--- config.mk ---
export PLATFORM = asap7
export DESIGN_NAME = r4_otf_quotient_converter
export DESIGN_NICKNAME = d
export VERILOG_FILES = /design/src/rtl/r4_otf_quotient_converter.sv
export SDC_FILE = /design/constraint.sdc
export NUM_CORES = 1
export LEC_CHECK = 0
export ABC_AREA = 1
export BUFFER_PORTS_ARGS = -buffer_cell BUFx2_ASAP7_75t_R
export CORE_MARGIN = 0.75
export CORE_UTILIZATION = 61
export CORNER = TC
export CTS_CLUSTER_DIAMETER = 30
export DETAILED_ROUTE_END_ITERATION = 10
export PLACE_DENSITY = 0.84
export SYNTH_ARGS = -nofsm -noshare
export SYNTH_HDL_FRONTEND = slang
export SYNTH_SLANG_ARGS = --single-unit
--- constraint.sdc ---
# times in ps, capacitances in fF
create_clock -name clk -period 420 [get_ports clk]
set_input_delay 84 -clock clk [delete_from_list [all_inputs] [get_ports clk]]
set_output_delay 84 -clock clk [all_outputs]
set_load 10 [all_outputs]
--- src/rtl/r4_otf_quotient_converter.sv ---
// Radix-4 on-the-fly quotient converter: folds signed digits {-2..+2}
// into Q / QM registers and returns the remainder-corrected quotient.
module r4_otf_quotient_converter #(
  parameter int QUOT_W = 32,
  parameter int CNT_W  = $clog2(QUOT_W/2) + 1
) (
  input  logic              clk,
  input  logic              rst,
  input  logic              start_valid_i,
  output logic              start_ready_o,
  input  logic [CNT_W-1:0]  iter_num_i,
  input  logic              dig_valid_i,
  output logic              dig_ready_o,
  input  logic [4:0]        quo_dig_i,
  input  logic              rem_neg_i,
  output logic              quo_valid_o,
  input  logic              quo_ready_i,
  output logic [QUOT_W-1:0] quo_o,
  output logic              err_o
);

  typedef enum logic [1:0] {
    IDLE,
    ITER,
    DONE
  } state_t;

  localparam logic [CNT_W-1:0] FULL_CNT = CNT_W'(QUOT_W/2);

  state_t state_q, state_d;
  logic [QUOT_W-1:0] q_q, q_d;
  logic [QUOT_W-1:0] qm_q, qm_d;
  logic [QUOT_W-1:0] res_q, res_d;
  logic [CNT_W-1:0] cnt_q, cnt_d;
  logic [CNT_W-1:0] tgt_q, tgt_d;
  logic err_q, err_d;

  logic start_fire, dig_fire, quo_fire;
  logic one_hot, last_dig;
  logic [4:0] dig;
  logic [QUOT_W-1:0] q_nx, qm_nx;

  assign start_fire = start_valid_i && start_ready_o;
  assign dig_fire   = dig_valid_i && dig_ready_o;
  assign quo_fire   = quo_valid_o && quo_ready_i;

  // Illegal digits fall back to 0 so the Q/QM invariant survives.
  assign one_hot = (quo_dig_i != 5'd0) &&
                   ((quo_dig_i & (quo_dig_i - 5'd1)) == 5'd0);
  assign dig      = one_hot ? quo_dig_i : 5'b00100;
  assign last_dig = (cnt_q + CNT_W'(1)) == tgt_q;

  always_comb begin
    q_nx  = {q_q[QUOT_W-3:0], 2'b00};
    qm_nx = {qm_q[QUOT_W-3:0], 2'b11};
    unique case (1'b1)
      dig[4]: begin
        q_nx  = {q_q[QUOT_W-3:0], 2'b10};
        qm_nx = {q_q[QUOT_W-3:0], 2'b01};
      end
      dig[3]: begin
        q_nx  = {q_q[QUOT_W-3:0], 2'b01};
        qm_nx = {q_q[QUOT_W-3:0], 2'b00};
      end
      dig[1]: begin
        q_nx  = {qm_q[QUOT_W-3:0], 2'b11};
        qm_nx = {qm_q[QUOT_W-3:0], 2'b10};
      end
      dig[0]: begin
        q_nx  = {qm_q[QUOT_W-3:0], 2'b10};
        qm_nx = {qm_q[QUOT_W-3:0], 2'b01};
      end
      default: begin
        q_nx  = {q_q[QUOT_W-3:0], 2'b00};
        qm_nx = {qm_q[QUOT_W-3:0], 2'b11};
      end
    endcase
  end

  always_comb begin
    state_d = state_q;
    q_d     = q_q;
    qm_d    = qm_q;
    res_d   = res_q;
    cnt_d   = cnt_q;
    tgt_d   = tgt_q;
    err_d   = err_q;
    unique case (state_q)
      IDLE: begin
        if (start_fire) begin
          state_d = ITER;
          q_d     = '0;
          qm_d    = '1;
          cnt_d   = '0;
          err_d   = 1'b0;
          tgt_d   = (iter_num_i == '0) ? FULL_CNT : iter_num_i;
        end
      end
      ITER: begin
        if (dig_fire) begin
          q_d   = q_nx;
          qm_d  = qm_nx;
          cnt_d = cnt_q + CNT_W'(1);
          err_d = err_q | ~one_hot;
          if (last_dig) begin
            state_d = DONE;
            res_d   = rem_neg_i ? qm_nx : q_nx;
          end
        end
      end
      DONE: begin
        if (quo_fire) state_d = IDLE;
      end
      default: state_d = IDLE;
    endcase
  end

  always_ff @(posedge clk) begin
    if (rst) begin
      state_q <= IDLE;
      q_q     <= '0;
      qm_q    <= '0;
      res_q   <= '0;
      cnt_q   <= '0;
      tgt_q   <= '0;
      err_q   <= 1'b0;
    end else begin
      state_q <= state_d;
      q_q     <= q_d;
      qm_q    <= qm_d;
      res_q   <= res_d;
      cnt_q   <= cnt_d;
      tgt_q   <= tgt_d;
      err_q   <= err_d;
    end
  end

  // Held low while reset is applied so no start slips in.
  assign start_ready_o = (state_q == IDLE) && !rst;
  assign dig_ready_o   = (state_q == ITER);
  assign quo_valid_o   = (state_q == DONE);
  assign quo_o         = res_q;
  assign err_o         = err_q;

endmodule
# Word level (Yosys, flattened, before mapping)
# Index checks and enable logic that the tools add are counted.
[op_classes] addsub=2 eq_ne=7 bitwise=3 mux=22 reduce_logical=15
[op_table] operator="$pmux W32 S4" n=2
[op_table] operator="$mux W30" n=4
[op_table] operator="$pmux W30 S2" n=2
[op_table] operator="$mux W32" n=1
[op_table] operator="$mux W5" n=4
[op_table] operator="$logic_not A5 Y1" n=2
[op_table] operator="$pmux W5 S2" n=1
[op_table] operator="$mux W2" n=4
[op_table] operator="$ne A2 B1 Y1 const B" n=3
[op_table] operator="$pmux W2 S3" n=1
[op_table] operator="$reduce_and A3 Y1" n=2
[op_table] operator="$add A5 B1 Y5 const B" n=1
[op_table] operator="$and A5 B5 Y5" n=1
[op_table] operator="$eq A5 B5 Y1" n=1
[op_table] operator="$logic_and A1 B1 Y1" n=5
[op_table] operator="$reduce_bool A5 Y1" n=1
[op_table] operator="$sub A5 B1 Y5 const B" n=1
[op_table] operator="$reduce_and A4 Y1" n=1
[op_table] operator="$eq A2 B1 Y1 const B" n=1
[op_table] operator="$eq A2 B2 Y1 const B" n=1
[op_table] operator="$logic_not A2 Y1" n=1
[op_table] operator="$mux W1" n=2
[op_table] operator="$ne A2 B2 Y1 const B" n=1
[op_table] operator="$pmux W1 S2" n=1
[op_table] operator="5 further kinds" n=5
[word_totals] out_inout_bits=36 reg_bits=105

# Depth between registers and ports, before layout
[depth] word_depth=8 ltp_mapped=12

# Worst setup path after synthesis
# No wires, ideal clock.
[synth_path] path_type="input-to-reg" startpoint="input rst" endpoint="register qm_q[0]" slack_ps=85.9 t_required_ps=399.8 n_path_buf=2 t_arrival_ps=313.9 cell_stages=8 setup_ps=20.2 cell_sequence="INVx1 AND3x1 BUFx2 AND2x2 NOR2x1 INVx2 BUFx2 OA211x2"
[synth_between] elab_chain_cells=5
[synth_rtl] element="start: declaration" line="8" source="input logic rst,"
[synth_rtl] element="$logic_not A1 Y1" line="139" source="assign start_ready_o = (state_q == IDLE) && !rst;"
[synth_rtl] element="$logic_and A1 B1 Y1" line="139"
[synth_rtl] element="via start_ready_o" line="10" source="output logic start_ready_o,"
[synth_rtl] element="$logic_and A1 B1 Y1" line="43" source="assign start_fire = start_valid_i && start_ready_o;"
[synth_rtl] element="$ne A2 B2 Y1 (no line)"
[synth_rtl] element="$reduce_and A3 Y1 (no line)"
[synth_rtl] element="end signal: assignment" line="130" source="qm_q <= qm_d;"
[synth_rtl] element="end: declaration" line="32" source="logic [QUOT_W-1:0] qm_q, qm_d;"
# The timed path passes the listed nets, and every way through them passes these cells.
# A chain may end at the register's enable or synchronous reset.

# Worst setup path in the final report
[layout_path] startpoint="register cnt_q[2]" endpoint="register res_q[9], in the netlist quo_o[9]"
[layout_between] elab_chain_cells=3
[layout_rtl] element="start: declaration" line="34" source="logic [CNT_W-1:0] cnt_q, cnt_d;"
[layout_rtl] element="start signal: assignment" line="132" source="cnt_q <= cnt_d;"
[layout_rtl] element="$add A5 B1 Y5" line="51" source="assign last_dig = (cnt_q + CNT_W'(1)) == tgt_q;"
[layout_rtl] element="$eq A5 B5 Y1" line="51"
[layout_rtl] element="$reduce_and A3 Y1 (no line)"
[layout_rtl] element="end signal: assignment" line="131" source="res_q <= res_d;"
[layout_rtl] element="end: declaration" line="33" source="logic [QUOT_W-1:0] res_q, res_d;"
# No other way between the ends.

==> impl_results.md <==
- Max transition margin: between 10% and 20%
- Worst path max stage delay: ~75 ps
- Path category of the worst min-delay check: in2reg
- Arrival time worst endpoint: around 420 ps
- Fmax: between 2 and 3 GHz
- Number of warnings issued by yosys: 1
- NumNets Final: between 800 and 900
- Critical Path End: quo_o[9]$_SDFFE_PP0P_
- Hold Crit Depth: 2
- Initial detailed-routing violation count: approximately 150
- Total wirelength of the detailed-routed design: around 1800 um
- Synth area leaders: DFFHQNx1_ASAP7_75t_R, NOR2x1_ASAP7_75t_R, AOI21x1_ASAP7_75t_R
- Crit Path Max Fanout: 30
- Via count of the routed design: between 6000 and 7000
- Bufs and invs on worst path: 2
- Pin count of the biggest net entering global routing: 65
- Cell area after synthesis: 96.3 um^2
- Global-route total usage across every layer: 11.8%
- Die height: around 14 um
- Clock Latency Late Sink: between 60 and 70 ps
- WL M2: between 600 and 700 um
- Worst r2r path cells: 10
- Aggregate global routing overflow: 0
- Least-Margin Pin Slew: ~280 ps
- FFs w/ async S/R, synth: 0%
- Final Skew: ~5.0 ps
- Total length of routed M3 wires: between 900 and 1000 um
- Total design power: roughly 590 uW
- Minimum period implied by the final worst setup slack: roughly 370 ps
- Number of max-cap violations: 0
- Number of hold violations in the final report: 0
- Leakage Power: approximately 93 nW
- Most instantiated library cell after synthesis: NOR2x1_ASAP7_75t_R
- Power density over cell area: slightly below 6000 nW/um^2
- Period utilisation layout: between 80% and 90%
- Sum of negative setup slack: 0 ps
- Prevailing post-synth register cell: DFFHQNx1_ASAP7_75t_R
- Number of post-CTS setup repair buffers: 0
- Via density per instance: 7.28
- Required arrival time at the worst endpoint: 474 ps
- Core Box Area: approximately 160 um^2
- Number of top-level design ports: 52
- Dominant cell type by count on the critical path: NOR2x2_ASAP7_75t_R
- Gate family responsible for the most delay along the worst path: simple AND/OR/NAND/NOR gates
- Number of cells on the critical path: 10
- Post_cts resized: 0
- Worst VDD drop: slightly below 2000 uV
- Layout-stage area growth over the synthesis result: 4.77%
- Worst hold slack: approximately 38 ps
- Post-DP HPWL: 1160 um
- WS Path Type: reg2reg
- Initial core utilization: between 60 and 70%
- Power share of the combinational group: between 15 and 20%
- Global placer's final weighted congestion: roughly 0.52
- DR WL M4: just under 200 um
- Worst Setup End Kind: flip-flop
- Post-synthesis average cell area: about 0.12 um^2
- Largest area contributor in the synthesized netlist: DFFHQNx1_ASAP7_75t_R
- Filler cell count: a little over 800
- Total number of H-tree levels: 3
- Clock network fraction of total power: 26.1%
- Clock tree from TritonCTS: built
- Horizontal die dimension: between 10 and 15 um
- Result of the run: finished clean
- Mapped Cells: between 800 and 900
- Max-slew violation total from the final report: 0
- Share of Yosys cell area claimed by the top area cell type: 31.8%
- Number of detailed-route iterations in the first pass: 4
- Via count of the first global-routing pass: 6413
- Net count after synthesis: roughly 820
- Sw Ratio: a little under a third
- Worst reg2reg setup slack: just over 50 ps
- Internal Power: 403 uW
- Endpoint of the most critical register-to-register path: quo_o[9]$_SDFFE_PP0P_
- Area of placed instances: between 90 and 100 um^2
- Final setup violation count: 0
- Clk Tree Root Cell: BUFx4_ASAP7_75t_R
- Clock transition at path regs: ~29 ps
- Share of synthesized area occupied by flip-flops and latches: a little under a third
- CP Cell Sequence: INVx1, NAND2x2, NOR2x2, NAND2x1, AOI21x1, NOR2x2, NOR2x2, INVx3, NOR2x1, AOI21x1
- Critical-path top delay cell: DFFHQNx1_ASAP7_75t_R
- Hold-fix buffer count after cts: 0
- Share of final-layout standard cells stronger than drive strength 1: between 20% and 30%
- Sw Pwr: 188 uW
- Post-layout instance area: 101 um^2
- CP Launch Point: cnt_q[2]$_SDFFE_PP0P_
- Average wire length per cell after detail routing: between 1.5 and 2 um
- RSZ-0062 raised after global routing: no
- Clock buffers created by TritonCTS: 9
- DRC violations left: 0
- Startpoint class of the critical path: flip-flop
- Clock sink total: ~110
- Wire length of the first global-routing pass: between 2000 and 3000 um
- Commonest cells in the synthesized netlist: NOR2x1_ASAP7_75t_R, DFFHQNx1_ASAP7_75t_R, OA21x2_ASAP7_75t_R
- Sequential cell fraction of total power: between 50% and 60%
- Number of diodes added for antenna fixing: 0
- Buffers added on ports: a little over 50
- Number of nets with antenna violations after routing: 0
- Startpoint of the most critical register-to-register path: cnt_q[2]$_SDFFE_PP0P_
- Number of buffers between clock root and the deepest sink: 2
- Seq cells post-synth: about 110
- Number of distinct library cell variants in the gate-level netlist after synthesis: 33
- Area of the die: 198 um^2
- Row cnt: 46
worst register-to-register path: stages (launching register included):
cell and delay, ps:
DFFHQNx1_ASAP7_75t_R 75, INVx1_ASAP7_75t_R 31, NAND2x2_ASAP7_75t_R 30, NOR2x2_ASAP7_75t_R 20
NAND2x1_ASAP7_75t_R 24, AOI21x1_ASAP7_75t_R 18, NOR2x2_ASAP7_75t_R 17, NOR2x2_ASAP7_75t_R 24
INVx3_ASAP7_75t_R 64, NOR2x1_ASAP7_75t_R 36, AOI21x1_ASAP7_75t_R 17
cells in the final DEF (no fill, tap or decap):
cell                    n
AND2x2_ASAP7_75t_R     13
AND3x1_ASAP7_75t_R      6
AND4x1_ASAP7_75t_R      2
AO21x1_ASAP7_75t_R     34
AO22x1_ASAP7_75t_R      1
AO32x1_ASAP7_75t_R      6
AOI211x1_ASAP7_75t_R    1
AOI21x1_ASAP7_75t_R    70
BUFx2_ASAP7_75t_R      52
BUFx3_ASAP7_75t_R      12
BUFx4_ASAP7_75t_R       9
BUFx4f_ASAP7_75t_R      3
BUFx6f_ASAP7_75t_R      3
DFFHQNx1_ASAP7_75t_R  105
INVx1_ASAP7_75t_R      65
INVx2_ASAP7_75t_R       4
INVx3_ASAP7_75t_R       3
NAND2x1_ASAP7_75t_R    52
NAND2x2_ASAP7_75t_R     3
NAND3x1_ASAP7_75t_R     5
NAND3x2_ASAP7_75t_R     1
NOR2x1_ASAP7_75t_R    209
NOR2x2_ASAP7_75t_R      4
NOR3x1_ASAP7_75t_R      5
OA211x2_ASAP7_75t_R     3
OA21x2_ASAP7_75t_R     74
OAI21x1_ASAP7_75t_R    70
OAI22x1_ASAP7_75t_R     1
OR3x1_ASAP7_75t_R       7
OR4x1_ASAP7_75t_R       1
OR5x1_ASAP7_75t_R       1
XNOR2x2_ASAP7_75t_R     2
XOR2x2_ASAP7_75t_R      4
per-stage QoR:
stage | util [%] | cells | setup WS (ps)
floorplan | - | 803 | 85.9
global placement | 63.9 | 908 | 58.6
detailed placement | 63.9 | 908 | 52.5
CTS | 64.9 | 923 | 55.0
global route | 64.9 | 923 | 32.5
finish | 64.9 | 923 | 50.7
final cells by class:
cell class | instances | area (um^2) | area share, %
Timing Repair Buffer | 66 | 5.21 | 5.16
Multi-Input combinational cell | 575 | 57.8 | 57.2
Tap cell | 92 | 2.68 | 2.66
Inverter | 70 | 3.15 | 3.12
Clock inverter | 2 | 0.146 | 0.144
Clock buffer | 13 | 1.34 | 1.33
Sequential cell | 105 | 30.6 | 30.3
registers in the layout, indices dropped and copies added, names as in the netlist:
name     flops
cnt_q        5
err_o        1
q_q         30
qm_q        30
quo_o       32
state_q      2
tgt_q        5
layer usage:
metal,up-vias,global-route usage (%),part of all wire [%]
M7,-,0,0
M6,0,0,0
M5,0,3.21,2.4
M4,47,1.95,11
M3,425,24.7,50
M2,3603,27.4,36
M1,2646,-,-
cell families after synthesis:
kind of cell | Yosys count | share of synthesized area (%)
xor+xnor | 6 | 0.999
flops | 105 | 31.8
buf+inv | 123 | 8.23
simple gates | 309 | 29.5
compound gates | 260 | 29.4
worst min-delay path by stage:
stage | slack, ps | start | endpoint
after floorplan | 61 | qm_q[1]$_SDFFE_PP0P_ | qm_q[1]$_SDFFE_PP0P_
after global placement | 64 | qm_q[1]$_SDFFE_PP0P_ | qm_q[1]$_SDFFE_PP0P_
after detailed placement | 64 | qm_q[1]$_SDFFE_PP0P_ | qm_q[1]$_SDFFE_PP0P_
after CTS | 35 | iter_num_i[1] | tgt_q[1]$_SDFFE_PP0P_
after global routing | 33 | iter_num_i[1] | tgt_q[1]$_SDFFE_PP0P_
final | 38 | iter_num_i[2] | tgt_q[2]$_SDFFE_PP0P_
power groups by stage:
stage | logic (mW) | registers [mW] | clock network (mW)
floorplan | 0.102 | 0.335 | 0
global placement | 0.113 | 0.336 | 0
detailed placement | 0.114 | 0.336 | 0
CTS | 0.114 | 0.323 | 0.155
global route | 0.119 | 0.324 | 0.163
finish | 0.114 | 0.323 | 0.154
Power figures use the tool's default switching activity.
